### src/rtl/alu_pkg.sv
// Shared ALU definitions for the carry-lookahead adder/subtractor.
//   alu_op_e      : operation encodings driven on the op port
//   params_legal  : WIDTH/GROUP legality check used at elaboration
//   group_pg_gg   : group propagate/generate of one lookahead group
package alu_pkg;

   typedef enum logic [1:0] {
      OP_ADD = 2'b00,
      OP_SUB = 2'b01,
      OP_ADC = 2'b10,
      OP_SBC = 2'b11
   } alu_op_e;

   localparam int MIN_WIDTH = 4;
   localparam int MAX_GROUP = 8;

   function automatic bit params_legal(input int width, input int group);
      return ((group == 2) || (group == 4) || (group == 8)) &&
             (width >= MIN_WIDTH) && ((width % group) == 0);
   endfunction

   // Returns {PG, GG} over the low n bits of p/g. Upper bits are ignored so
   // narrower groups are passed zero-extended.
   function automatic logic [1:0] group_pg_gg(input logic [MAX_GROUP-1:0] p,
                                              input logic [MAX_GROUP-1:0] g,
                                              input int n);
      logic pg;
      logic gg;
      pg = 1'b1;
      gg = 1'b0;
      for (int i = 0; i < MAX_GROUP; i++) begin
         if (i < n) begin
            gg = g[i] | (p[i] & gg);
            pg = pg & p[i];
         end
      end
      return {pg, gg};
   endfunction

endpackage

### src/rtl/cla_addsub_pipe_if.sv
// Operand/result bus of cla_addsub_pipe.
//   in_valid/in_ready   : operand handshake (op, a, b, cin)
//   out_valid/out_ready : result handshake (sum, cout, ovf, zero, neg)
//   master : operand producer / result consumer
//   slave  : the adder/subtractor
interface cla_addsub_pipe_if
   import alu_pkg::*;
#(
   parameter int WIDTH = 16
) ();

   logic             in_valid;
   logic             in_ready;
   alu_op_e          op;
   logic [WIDTH-1:0] a;
   logic [WIDTH-1:0] b;
   logic             cin;
   logic             out_valid;
   logic             out_ready;
   logic [WIDTH-1:0] sum;
   logic             cout;
   logic             ovf;
   logic             zero;
   logic             neg;

   modport master (
      output in_valid, op, a, b, cin, out_ready,
      input  in_ready, out_valid, sum, cout, ovf, zero, neg
   );

   modport slave (
      input  in_valid, op, a, b, cin, out_ready,
      output in_ready, out_valid, sum, cout, ovf, zero, neg
   );

endinterface

### src/rtl/cla_group.sv
// One GROUP-bit carry-lookahead block.
//   p, g : per-bit propagate/generate
//   ci   : carry into bit 0 of the group
//   sum  : p ^ bit carry
//   pg   : group propagate (AND of p)
//   gg   : group generate
module cla_group
   import alu_pkg::*;
#(
   parameter int GROUP = 4
) (
   input  logic [GROUP-1:0] p,
   input  logic [GROUP-1:0] g,
   input  logic             ci,
   output logic [GROUP-1:0] sum,
   output logic             pg,
   output logic             gg
);

   logic [GROUP-1:0] carry;

   // Every bit carry is a flat sum of products from ci and the lower g/p
   // bits, so no carry ripples through another bit of the group.
   always_comb begin
      logic acc;
      logic term;
      carry = '0;
      acc   = 1'b0;
      term  = 1'b0;
      for (int j = 0; j < GROUP; j++) begin
         term = ci;
         for (int k = 0; k < j; k++) begin
            term = term & p[k];
         end
         acc = term;
         for (int i = 0; i < j; i++) begin
            term = g[i];
            for (int k = i + 1; k < j; k++) begin
               term = term & p[k];
            end
            acc = acc | term;
         end
         carry[j] = acc;
      end
   end

   assign sum = p ^ carry;
   assign {pg, gg} = group_pg_gg(MAX_GROUP'(p), MAX_GROUP'(g), GROUP);

endmodule

### src/rtl/cla_addsub_pipe.sv
// Two-stage pipelined carry-lookahead adder/subtractor with ALU flags.
//   clk   : rising-edge clock
//   rst_n : asynchronous active-low reset
//   bus   : operand/result handshake (slave side), see cla_addsub_pipe_if
// Operations: ADD a+b, SUB a-b, ADC a+b+cin, SBC a+~b+cin. cout is the carry
// out of the MSB (1 = no borrow for SUB/SBC), ovf is signed overflow.
// The pipeline advances only when the output register is empty or being
// drained; otherwise every stage holds.
module cla_addsub_pipe
   import alu_pkg::*;
#(
   parameter int WIDTH = 16,
   parameter int GROUP = 4
) (
   input logic              clk,
   input logic              rst_n,
   cla_addsub_pipe_if.slave bus
);

   localparam int NG = WIDTH / GROUP;

   if (!params_legal(WIDTH, GROUP)) begin : g_param_check
      $error("cla_addsub_pipe: WIDTH must be a multiple of GROUP and >= 4; GROUP must be 2, 4 or 8");
   end

   logic             en;

   logic [WIDTH-1:0] bx_c;
   logic             c0_c;
   logic [WIDTH-1:0] p_c;
   logic [WIDTH-1:0] g_c;
   logic [NG-1:0]    pg_c;
   logic [NG-1:0]    gg_c;

   logic             vld_p1;
   logic [WIDTH-1:0] p_p1;
   logic [WIDTH-1:0] g_p1;
   logic             c0_p1;
   logic [NG-1:0]    pg_p1;
   logic [NG-1:0]    gg_p1;

   logic [NG:0]      c_grp;
   logic [WIDTH-1:0] sum_c;
   logic             cmsb_c;
   // Each cla_group also reports its own PG/GG; the carry chain uses the
   // registered copies so it starts directly from flops.
   logic [NG-1:0]    unused_grp_pg;
   logic [NG-1:0]    unused_grp_gg;

   logic             vld_p2;
   logic [WIDTH-1:0] sum_p2;
   logic             cout_p2;
   logic             ovf_p2;
   logic             zero_p2;
   logic             neg_p2;

   assign en           = !vld_p2 || bus.out_ready;
   assign bus.in_ready = en;

   // ---- Operand prep (combinational, ahead of stage 1) ----
   always_comb begin
      bx_c = bus.b;
      c0_c = 1'b0;
      case (bus.op)
         OP_ADD: begin bx_c = bus.b;  c0_c = 1'b0;    end
         OP_SUB: begin bx_c = ~bus.b; c0_c = 1'b1;    end
         OP_ADC: begin bx_c = bus.b;  c0_c = bus.cin; end
         OP_SBC: begin bx_c = ~bus.b; c0_c = bus.cin; end
      endcase
   end

   assign p_c = bus.a ^ bx_c;
   assign g_c = bus.a & bx_c;

   for (genvar k = 0; k < NG; k++) begin : g_s1_grp
      assign {pg_c[k], gg_c[k]} = group_pg_gg(MAX_GROUP'(p_c[k*GROUP +: GROUP]),
                                              MAX_GROUP'(g_c[k*GROUP +: GROUP]),
                                              GROUP);
   end

   // ---- Stage 1 register: per-bit and per-group propagate/generate ----
   always_ff @(posedge clk or negedge rst_n) begin
      if (!rst_n) begin
         vld_p1 <= 1'b0;
      end else if (en) begin
         vld_p1 <= bus.in_valid;
      end
   end

   always_ff @(posedge clk) begin
      if (en && bus.in_valid) begin
         p_p1  <= p_c;
         g_p1  <= g_c;
         c0_p1 <= c0_c;
         pg_p1 <= pg_c;
         gg_p1 <= gg_c;
      end
   end

   // ---- Stage 2 logic: group carry chain and in-group sums ----
   always_comb begin
      c_grp    = '0;
      c_grp[0] = c0_p1;
      for (int k = 0; k < NG; k++) begin
         c_grp[k+1] = gg_p1[k] | (pg_p1[k] & c_grp[k]);
      end
   end

   for (genvar k = 0; k < NG; k++) begin : g_s2_grp
      cla_group #(
         .GROUP(GROUP)
      ) u_grp (
         .p   (p_p1[k*GROUP +: GROUP]),
         .g   (g_p1[k*GROUP +: GROUP]),
         .ci  (c_grp[k]),
         .sum (sum_c[k*GROUP +: GROUP]),
         .pg  (unused_grp_pg[k]),
         .gg  (unused_grp_gg[k])
      );
   end

   // Carry into the MSB recovered from its sum bit: sum = p ^ carry.
   assign cmsb_c = p_p1[WIDTH-1] ^ sum_c[WIDTH-1];

   // ---- Stage 2 register: result and flags ----
   // Only loaded by a valid op, so outputs hold their last value otherwise.
   always_ff @(posedge clk or negedge rst_n) begin
      if (!rst_n) begin
         vld_p2  <= 1'b0;
         sum_p2  <= '0;
         cout_p2 <= 1'b0;
         ovf_p2  <= 1'b0;
         zero_p2 <= 1'b0;
         neg_p2  <= 1'b0;
      end else if (en) begin
         vld_p2 <= vld_p1;
         if (vld_p1) begin
            sum_p2  <= sum_c;
            cout_p2 <= c_grp[NG];
            ovf_p2  <= cmsb_c ^ c_grp[NG];
            zero_p2 <= (sum_c == '0);
            neg_p2  <= sum_c[WIDTH-1];
         end
      end
   end

   assign bus.out_valid = vld_p2;
   assign bus.sum       = sum_p2;
   assign bus.cout      = cout_p2;
   assign bus.ovf       = ovf_p2;
   assign bus.zero      = zero_p2;
   assign bus.neg       = neg_p2;

endmodule

### src/flat_wrapper.sv
// flat-port wrapper written by rule: the top's interface ports become plain ports
module cla_addsub_pipe_flat import alu_pkg::*;
#(
   parameter int WIDTH = 16,
   parameter int GROUP = 4
)
  (clk, rst_n, bus_in_valid, bus_op, bus_a, bus_b, bus_cin, bus_out_ready, bus_in_ready, bus_out_valid, bus_sum, bus_cout, bus_ovf, bus_zero, bus_neg);
  cla_addsub_pipe_if #(.WIDTH(WIDTH)) bus_i ();
  input logic clk;
  input logic rst_n;
  input wire logic [$bits(bus_i.in_valid)-1:0] bus_in_valid;
  input wire logic [$bits(bus_i.op)-1:0] bus_op;
  input wire logic [$bits(bus_i.a)-1:0] bus_a;
  input wire logic [$bits(bus_i.b)-1:0] bus_b;
  input wire logic [$bits(bus_i.cin)-1:0] bus_cin;
  input wire logic [$bits(bus_i.out_ready)-1:0] bus_out_ready;
  output wire logic [$bits(bus_i.in_ready)-1:0] bus_in_ready;
  output wire logic [$bits(bus_i.out_valid)-1:0] bus_out_valid;
  output wire logic [$bits(bus_i.sum)-1:0] bus_sum;
  output wire logic [$bits(bus_i.cout)-1:0] bus_cout;
  output wire logic [$bits(bus_i.ovf)-1:0] bus_ovf;
  output wire logic [$bits(bus_i.zero)-1:0] bus_zero;
  output wire logic [$bits(bus_i.neg)-1:0] bus_neg;
  assign bus_i.in_valid = bus_in_valid;
  assign bus_i.op = bus_op;
  assign bus_i.a = bus_a;
  assign bus_i.b = bus_b;
  assign bus_i.cin = bus_cin;
  assign bus_i.out_ready = bus_out_ready;
  assign bus_in_ready = bus_i.in_ready;
  assign bus_out_valid = bus_i.out_valid;
  assign bus_sum = bus_i.sum;
  assign bus_cout = bus_i.cout;
  assign bus_ovf = bus_i.ovf;
  assign bus_zero = bus_i.zero;
  assign bus_neg = bus_i.neg;
  cla_addsub_pipe #(.WIDTH(WIDTH), .GROUP(GROUP)) u_core (.clk(clk), .rst_n(rst_n), .bus(bus_i));
endmodule
### config.mk
export PLATFORM = ihp-sg13g2
export DESIGN_NAME = cla_addsub_pipe_flat
export DESIGN_NICKNAME = d
export VERILOG_FILES = /design/src/rtl/alu_pkg.sv /design/src/rtl/cla_addsub_pipe_if.sv /design/src/rtl/cla_group.sv /design/src/rtl/cla_addsub_pipe.sv /design/src/flat_wrapper.sv
export SDC_FILE = /design/constraint.sdc
export NUM_CORES = 1
export LEC_CHECK = 0
export BUFFER_PORTS_ARGS = -buffer_cell sg13g2_buf_2
export CORE_UTILIZATION = 50
export DETAILED_ROUTE_END_ITERATION = 8
export GPL_TIMING_DRIVEN = 0
export PLACE_DENSITY = 0.84
export SLEW_MARGIN = 5
export SYNTH_ARGS = -nofsm -noshare
export SYNTH_HDL_FRONTEND = slang
export SYNTH_SLANG_ARGS = --single-unit
### constraint.sdc
create_clock -name clk -period 1.1 [get_ports clk]
set_input_delay 0.055 -clock clk [delete_from_list [all_inputs] [get_ports clk]]
set_output_delay 0.055 -clock clk [all_outputs]
set_load 0.01 [all_outputs]
* Word-level counts from Yosys, hierarchy flattened
Index checks and enable logic that the tools add are counted.
** Word-level totals
- Output and inout port bits :: 22
- Bits in registers :: 62
- Logic and storage cells :: 127
- Input port bits :: 39
** Cells by class
- Equality and inequality tests :: 3
- Reductions and logical operators :: 9
- Muxes and demuxes :: 2
- Bitwise gates (word level) :: 101
** Operator list (count)
- bitwise AND 1 bit :: 52
- OR 1 bit :: 40
- case mux 16 bit (2 select lines) :: 1
- bitwise AND 16 bit :: 1
- zero test 16 bit :: 1
- NOT 16 bit :: 1
- bitwise XOR 16 bit :: 1
- bitwise XOR 4 bit :: 4
- OR reduction 2 bit :: 3
- equality test 2 bit, second input constant :: 2
- case mux 1 bit (3 select lines) :: 1
- equality test 2 x 1 -> 1 bit, second input constant :: 1
- zero test 2 bit :: 1
- AND reduction 2 bit :: 1
- bitwise XOR 1 bit :: 2
- logical AND 1 bit :: 1
- zero test 1 bit :: 1
- logical OR 1 bit :: 1

* Logic depth before layout (Yosys ltp)
Gate-level depths: netlist of the first run.
- Word-level depth :: 15
- Mapped depth :: 8
- Mapped depth without buffers :: 6

* By module
From an unflattened synthesis of the first run, not the netlist that was laid out.
** Second synthesis, totals
- Cell total of the unflattened synthesis :: 454
- Area total of the unflattened synthesis :: 7179.1 sq um
** Modules (own cells, without submodules)
- cla_addsub_pipe :: cells each 374, instances 1, sequential area each 3037.3 sq um, area each 6322.7 sq um
- cla_group :: cells each 20, instances 4, sequential area each 0.0 sq um, area each 214.1 sq um

* Worst setup path before layout of the first run
No wires, ideal clock.
- Kind :: register to register
- Start :: register u_core.c0_p1
- End :: register u_core.zero_p2, in the netlist u_core.bus.zero
- Buffers on the path :: 2
- Setup time :: 127 ps
- Data arrival time :: 1046 ps
- Clock period less this slack :: 1173 ps
- Slack :: -73 ps
- Stages on the path, launching flop included :: 9
- Data required time :: 973 ps
- Cells stage by stage :: dfrbpq_1 buf_8 a21o_1 buf_8 or3_1 a221oi_1 and4_1 nand4_1 o21ai_1
** Between the ends
- Cells in the longest elaborated chain, start to end :: 14
- Elaborated cells between the ends (all ways) :: 47
- Those cells by class :: bitwise: 46; reduce/logical: 1
** RTL lines
- start: declaration :: line cla_addsub_pipe.sv:38 : logic c0_p1;
- start signal: assignment :: line cla_addsub_pipe.sv:94 : c0_p1 <= c0_c;
- bitwise AND 1 bit :: line cla_addsub_pipe.sv:105 : c_grp[k+1] = gg_p1[k] | (pg_p1[k] & c_grp[k]);
- OR 1 bit :: line cla_addsub_pipe.sv:105
- bitwise AND 1 bit :: line cla_addsub_pipe.sv:105
- OR 1 bit :: line cla_addsub_pipe.sv:105
- bitwise AND 1 bit :: line cla_addsub_pipe.sv:105
- OR 1 bit :: line cla_addsub_pipe.sv:105
- bitwise AND 1 bit (3 in series) :: line cla_group.sv:33 : term = term & p[k];
- OR 1 bit (3 in series) :: line cla_group.sv:41 : acc = acc | term;
- bitwise XOR 4 bit :: line cla_group.sv:47 : assign sum = p ^ carry;
- zero test 16 bit * :: line cla_addsub_pipe.sv:141 : zero_p2 <= (sum_c == '0);
- end signal: assignment :: line cla_addsub_pipe.sv:141
- end: declaration :: line cla_addsub_pipe.sv:54 : logic zero_p2;
Mark *: on every way between the ends. The rest lies on a longest branch, timed or not.
A chain may end at the register's enable or synchronous reset.

* Worst setup path after layout of the first run
Same ends and word-level chain as after synthesis.

==> reports/qor.log, run 1 <==
[floorplanning] Boundary Pins 61
[floorplanning] die area 0.0224 mm^2
[hold_path] Min-Delay Path Class in2reg
[global_route] largest net degree at the start of global routing 17
[global_route] initial antenna violation count 0
[clocking] number of sinks on the clock net 58
[clocking] cell at the root of the clock tree sg13g2_buf_4
[outcome] result of the run complete, but fails checks
[clocking] TritonCTS clock tree done
[clocking] clock latency of the later-clocked register in the worst-skew pair 0.33 ns
[synth] cell count after synthesis 425
[sta] total count of hold-check failures in the final report 0
[layout] fraction of final layout cells sized beyond drive strength 1 20.7%
[placed_design] Area after DPL 0.00750 mm^2
[sta] maximum clock frequency 0.805 GHz
[clocking] maximum level of the CTS H-tree 4
[global_route] leftover overflow at the end of global routing 0
[synth] total of warnings raised by yosys 1
[outcome] failing checks fanout limit, setup timing
[layout] Area growth, synth to finish 28.2%
[drt] routed wirelength normalized by instance count 23.3 um
[clocking] CTS Buf Count 17
[synth] share of cell area taken by muxes after synthesis 1.66%
[worst_setup_path] required time reported for the critical path endpoint 1.29 ns
[sta] final period utilization 113%
[synth] mean post-synth cell area 15.4 um^2
[worst_setup_path] startpoint class of the critical path register
[placed_design] final weighted congestion in routability-driven placement 0.540
[worst_setup_path] kind of critical path reg2reg
[layout] summed area of non-filler cells in the final layout 0.00841 mm^2
[synth] Simple-Gate Fraction of Synth Area 19.7%
[floorplanning] initial cell density of the core 52.4%
[sta] post-layout min period 1.24 ns
[clocking] number of buffers on the longest clock path 2
[drt] drc violations 0
[clocking] clock slew at the register clock pins of the worst setup and hold paths 0.03 ns
[synth] total of flip-flops plus latches after synthesis 58
[drt] per-cell via count in the routed design 5.87
[global_route] vias in the first global route 3494
[floorplanning] die width 150 um
[sta] worst path setup slack after routing -0.142 ns
[layout] Ant. Diodes 0
[power_and_ir_drop] largest voltage drop on the vdd net 14.4 mV
[floorplanning] Chip Height 150 um
[sta] setup TNS after final layout -0.232 ns
[placed_design] I/O Buffers 59
[floorplanning] number of placement rows 29
[worst_setup_path] Crit Path Max Fanout 7
[global_route] total routing resource utilization after global routing 8.67%
[layout] leading cell type in the layout, fill and taps excluded sg13g2_buf_2
[drt] violation count after the first detailed-routing iteration 259
[layout] number of nets in the final layout 628
[power_and_ir_drop] final total power 0.00729 W
[floorplanning] placeable core area 0.0125 mm^2
[worst_setup_path] startpoint of the worst setup timing path u_core.c0_p1
[sta] worst clock skew 0.00592 ns
[power_and_ir_drop] Power Dens Cells 867 mW/mm^2
[sta] setup repair after global routing missed its margin yes
[sta] Relative slew margins 88.9%
[global_route] first-pass GRT wire length 21.7 mm
[synth] unique cell type count in the Yosys netlist 30
[floorplanning] tap cell instance count 0
[hold_path] source of the worst hold timing path bus_op[0]
[drt] sum of Metal3 wire segment lengths after detailed routing 5.71 mm
[synth] dominant combinational cell family by area after synthesis simple AND/OR/NAND/NOR gates
[worst_setup_path] kind of end point of the critical path register
[layout] highest-count cells in the layout ignoring fill and taps sg13g2_buf_2 (74), sg13g2_o21ai_1 (69), sg13g2_nand2_1 (66)
[synth] post-synthesis compound-gate area fraction 16.1%
[drt] Routed Wire Length 13.8 mm
[flow_run] total of max-cap violations 0
[sta] Setup Viol. Count Final 4
[power_and_ir_drop] reported leakage power 321 nW
[drt] First-pass DRT Iterations 4
[drt] Metal2 Routed Length 7.13 mm
[layout] filler instances 594
[sta] number of max-fanout violations in the final report 1
[sta] Worst Tran Pin Value 0.277 ns
[drt] number of routed nets with antenna violations 0
[drt] Metal4 routed WL 966 um
[sta] max-slew violation count 0
[worst_setup_path] endpoint arrival time on the critical path 1.43 ns
[drt] vias post-DR 3479
[synth] post-synthesis sequential area ratio 43.3%
[worst_setup_path] Critical R2R Launch u_core.c0_p1
[placed_design] dpl hpwl 10.6 mm
[synth] cell area after synthesis 0.00656 mm^2
[synth] xor and xnor area share after synthesis 12.8%
worst max-delay path, stage by stage (launching register included):
cell	delay [ns]
sg13g2_dfrbpq_2	0.20
sg13g2_a21o_1	0.12
sg13g2_buf_8	0.08
sg13g2_a22oi_1	0.13
sg13g2_nor2b_2	0.15
sg13g2_xor2_1	0.15
sg13g2_nand4_1	0.12
sg13g2_o21ai_1	0.13
power breakdown:
group | total [W] | switching (W) | internal [W]
clock | 0.00173 | 0.000623 | 0.00111
sequential | 0.00382 | 0.000242 | 0.00358
combinational | 0.00174 | 0.000880 | 0.000860
total | 0.00729 | 0.00174 | 0.00555
path summary, 6_finish.rpt:
kind | endpoint | slack [ns] | depth (start not counted)
setup / recovery | u_core.bus.zero | -0.14 | 7
hold / removal | u_core.g_p1[12] | 0.02 | 4
setup reg to reg | u_core.bus.zero | -0.14 | 7
hold reg to reg | u_core.bus.sum[12] | 0.28 | 2
max in group asynchronous | u_core.bus.zero | 0.68 | 3
min in group asynchronous | u_core.vld_p1 | 0.12 | 2
metal layers:
layer   vias up  share of wire (%)  GRT usage (%)
Metal1     1795                  -              -
Metal4        0                7.0          0.349
Metal2     1557                 52           22.8
Metal3      127                 41           12.7
Metal5        -                  0              0
final cells by class:
type / instances / area (um^2) / share of cell area [%]
plain buffers: 23 / 301 / 3.58
flip-flops and latches: 58 / 2850 / 33.9
clock buffers: 17 / 392 / 4.66
inverters: 20 / 109 / 1.29
multi-input cells: 322 / 3320 / 39.4
clock inverters: 6 / 32.7 / 0.388
tie cells: 37 / 269 / 3.19
repair buffers: 110 / 1140 / 13.6
state kept, by name (all words and copies together) (netlist names):
signal and cells:
u_core.g_p1 12, u_core.c0_p1 1, u_core.bus.out_valid 1, u_core.bus.zero 1, u_core.bus.sum 16, u_core.gg_p1 4, u_core.p_p1 16, u_core.bus.cout 1
u_core.pg_p1 4, u_core.bus.ovf 1, u_core.vld_p1 1
per-stage QoR:
stage | hold WS [ns] | utilization [%] | cells | worst slack, ns
after global placement | 0.259 | 58.8 | 520 | -0.181
final | 0.0236 | 67.2 | 593 | -0.142
after CTS | 0.00884 | 66.3 | 588 | -0.171
after floorplan | 0.152 | - | 461 | -0.0517
after global routing | 0.0194 | 67.2 | 593 | -0.215
after detailed placement | 0.266 | 59.9 | 540 | -0.813
repair_timing:
action / CTS / global route
resized for setup: 25 / 23
hold buffers: 11 / 0
hold endpoints to repair: 12 / 0
setup buffers: 14 / 7
endpoints found under the setup margin: 48 / 51
pin swaps: 9 / 12
Yosys cell counts, drive strengths merged:
cell    instances  share of area (%)
nor3           14                1.9
or2             3               0.41
xnor2          30                6.6
a22oi           9                1.5
mux2            6                1.7
nand2          66                7.3
a21oi          13                1.9
nand3          10                1.4
nand2b          7               0.97
or4             1               0.22
and3            6                1.2
xor2           28                6.2
dfrbpq         58                 43
nor2b           3               0.41
or3             6                1.2
nor2           25                2.8
a221oi          9                2.0
inv            20                1.7
nand4           1               0.17
and4            5                1.1
o21ai          69                9.5
tiehi           1               0.11
buf            24                4.6
and2            5               0.69
a21o            6                1.2
kinds of logic (layout without fill, tap and decap cells):
kind of cell | Yosys count | count (layout)
DFF | 58 | 58
other | 1 | 37
AOI/OAI and AO/OA | 106 | 106
and+or+nand+nor | 152 | 152
muxes | 6 | 6
buffers and inverters | 44 | 176
xor gates and xnor gates | 58 | 58
(Power assumes the default switching activity.)
==> run 2, diff against run 1 <==
PLACE_DENSITY = default   (was 0.84)
PLACE_DENSITY_LB_ADDON = 0.08   (was default)
SETUP_SLACK_MARGIN = 0.3   (was default)
SKIP_CTS_REPAIR_TIMING = 1   (was default)
==> reports/qor.log, run 2 (synthesis results as in run 1) <==
[outcome] result of the run complete, but fails checks
[outcome] failing checks fanout limit, setup timing
[global_route] vias in the first global route 3343
[placed_design] Area after DPL 0.00773 mm^2
[global_route] total routing resource utilization after global routing 7.96%
[placed_design] final weighted congestion in routability-driven placement 0.515
[global_route] largest net degree at the start of global routing 17
[floorplanning] die width 150 um
[layout] final core occ 76.8%
[drt] routed wirelength normalized by instance count 24.8 um
[floorplanning] die area 0.0224 mm^2
[power_and_ir_drop] reported leakage power 280 nW
[flow_run] total of max-cap violations 0
[worst_setup_path] Crit Path Max Fanout 8
[floorplanning] tap cell instance count 0
[power_and_ir_drop] largest voltage drop on the vdd net 8.23 mV
[drt] First-pass DRT Iterations 4
[drt] violation count after the first detailed-routing iteration 206
[worst_setup_path] endpoint arrival time on the critical path 1.51 ns
[global_route] leftover overflow at the end of global routing 0
[placed_design] dpl hpwl 10.3 mm
[layout] leading cell type in the layout, fill and taps excluded sg13g2_o21ai_1
[clocking] number of sinks on the clock net 58
[clocking] clock slew at the register clock pins of the worst setup and hold paths 0.03 ns
[worst_setup_path] worst reg2reg setup slack -0.21 ns
[clocking] cell at the root of the clock tree sg13g2_buf_4
[clocking] clock latency of the later-clocked register in the worst-skew pair 0.33 ns
[floorplanning] initial cell density of the core 52.4%
[worst_setup_path] cell occurring most often along the worst timing path sg13g2_buf_8
[layout] Ant. Diodes 0
[sta] worst clock skew 0.00696 ns
[sta] maximum clock frequency 0.762 GHz
[sta] final period utilization 119%
[global_route] initial antenna violation count 0
[global_route] Metal2 capacity usage during global routing 18.5%
[layout] summed area of non-filler cells in the final layout 0.00962 mm^2
[global_route] GRT Max-Usage Layer Metal2
[worst_setup_path] kind of end point of the critical path register
[sta] Relative slew margins 89.7%
[sta] max-slew violation count 0
[power_and_ir_drop] final total power 0.00775 W
[worst_setup_path] required time reported for the critical path endpoint 1.30 ns
[sta] setup repair after global routing missed its margin yes
[worst_setup_path] kind of critical path reg2reg
[floorplanning] number of placement rows 29
[clocking] CTS Buf Count 17
[floorplanning] placeable core area 0.0125 mm^2
[sta] Worst Tran Pin Value 0.259 ns
[sta] post-layout min period 1.31 ns
[drt] Routed Wire Length 15.0 mm
[worst_setup_path] ordered cell list for the critical path buf_8, a21o_1, buf_8, a21oi_1, xor2_1, and4_1, nand4_1, o21ai_1
[global_route] fraction of Metal3 tracks used by global routing 13.7%
[layout] fraction of final layout cells sized beyond drive strength 1 26.4%
[drt] vias post-DR 3527
[sta] worst path setup slack after routing -0.212 ns
[clocking] maximum level of the CTS H-tree 4
[worst_setup_path] startpoint class of the critical path register
[floorplanning] Chip Height 150 um
[layout] Area growth, synth to finish 46.6%
[clocking] number of buffers on the longest clock path 2
[sta] number of max-fanout violations in the final report 1
[placed_design] I/O Buffers 59
[layout] highest-count cells in the layout ignoring fill and taps sg13g2_o21ai_1 (69), sg13g2_buf_2 (62), sg13g2_dfrbpq_1 (56)
[global_route] Metal4 track demand over resource 0.144%
[sta] setup TNS after final layout -0.729 ns
[placed_design] Worst Setup Slack post-DPL -0.745 ns
[floorplanning] Boundary Pins 61
[hold_path] Min-Delay Path Class in2reg
[drt] drc violations 0
[drt] number of routed nets with antenna violations 0
[power_and_ir_drop] Power Dens Cells 805 mW/mm^2
[layout] number of nets in the final layout 638
[clocking] TritonCTS clock tree done
[sta] total count of hold-check failures in the final report 0
[sta] Setup Viol. Count Final 8
[worst_setup_path] highest cell delay on the worst timing path 0.20 ns
[worst_setup_path] CP max stage cell sg13g2_xor2_1
[drt] per-cell via count in the routed design 5.85
[global_route] first-pass GRT wire length 20.0 mm
## run 2: power breakdown
part	internal, W	switching [W]
clock	0.00111	0.000648
sequential	0.00358	0.000255
combinational	0.00117	0.000984
total	0.00586	0.00189
## run 2: critical path: cells and delay by family (launching register included)
kind                   cells  cell delay [ns]
AO/OA/AOI/OAI              3             0.33
XOR/XNOR                   1             0.20
buffers and inverters      2             0.17
flip-flops                 1             0.18
AND/OR/NAND/NOR            2             0.30
## run 2: layout make-up
class                   instances  area, um^2
multi-input cells             322        3410
fillers                       517        2900
flip-flops and latches         58        2840
repair buffers                119        1860
plain buffers                  24         702
clock buffers                  17         392
tie cells                      37         269
inverters                      20         109
clock inverters                 6        32.7
## run 2: metrics by stage
step                      cells  hold slack (ns)
final                       603           0.0145
after global routing        603           0.0142
after CTS                   563          -0.0821
after detailed placement    540            0.264
after global placement      520            0.256
after floorplan             461            0.152
## run 2: path summary, 6_finish.rpt
| check | from | to | depth (start not counted) |
|---|---|---|---|
| setup / recovery | u_core.c0_p1 | u_core.bus.zero | 8 |
| hold / removal | bus_op[0] | u_core.g_p1[12] | 4 |
| setup reg to reg | u_core.c0_p1 | u_core.bus.zero | 8 |
| hold reg to reg | u_core.bus.sum[2] | u_core.bus.sum[2] | 2 |
| max in group asynchronous | rst_n | u_core.bus.sum[6] | 3 |
| min in group asynchronous | rst_n | u_core.vld_p1 | 2 |
## run 2: layer usage
layer	share of wire (%)	wire length, um
Metal3	43	6470
Metal5	0	0
Metal4	2.7	400
Metal2	54	8080
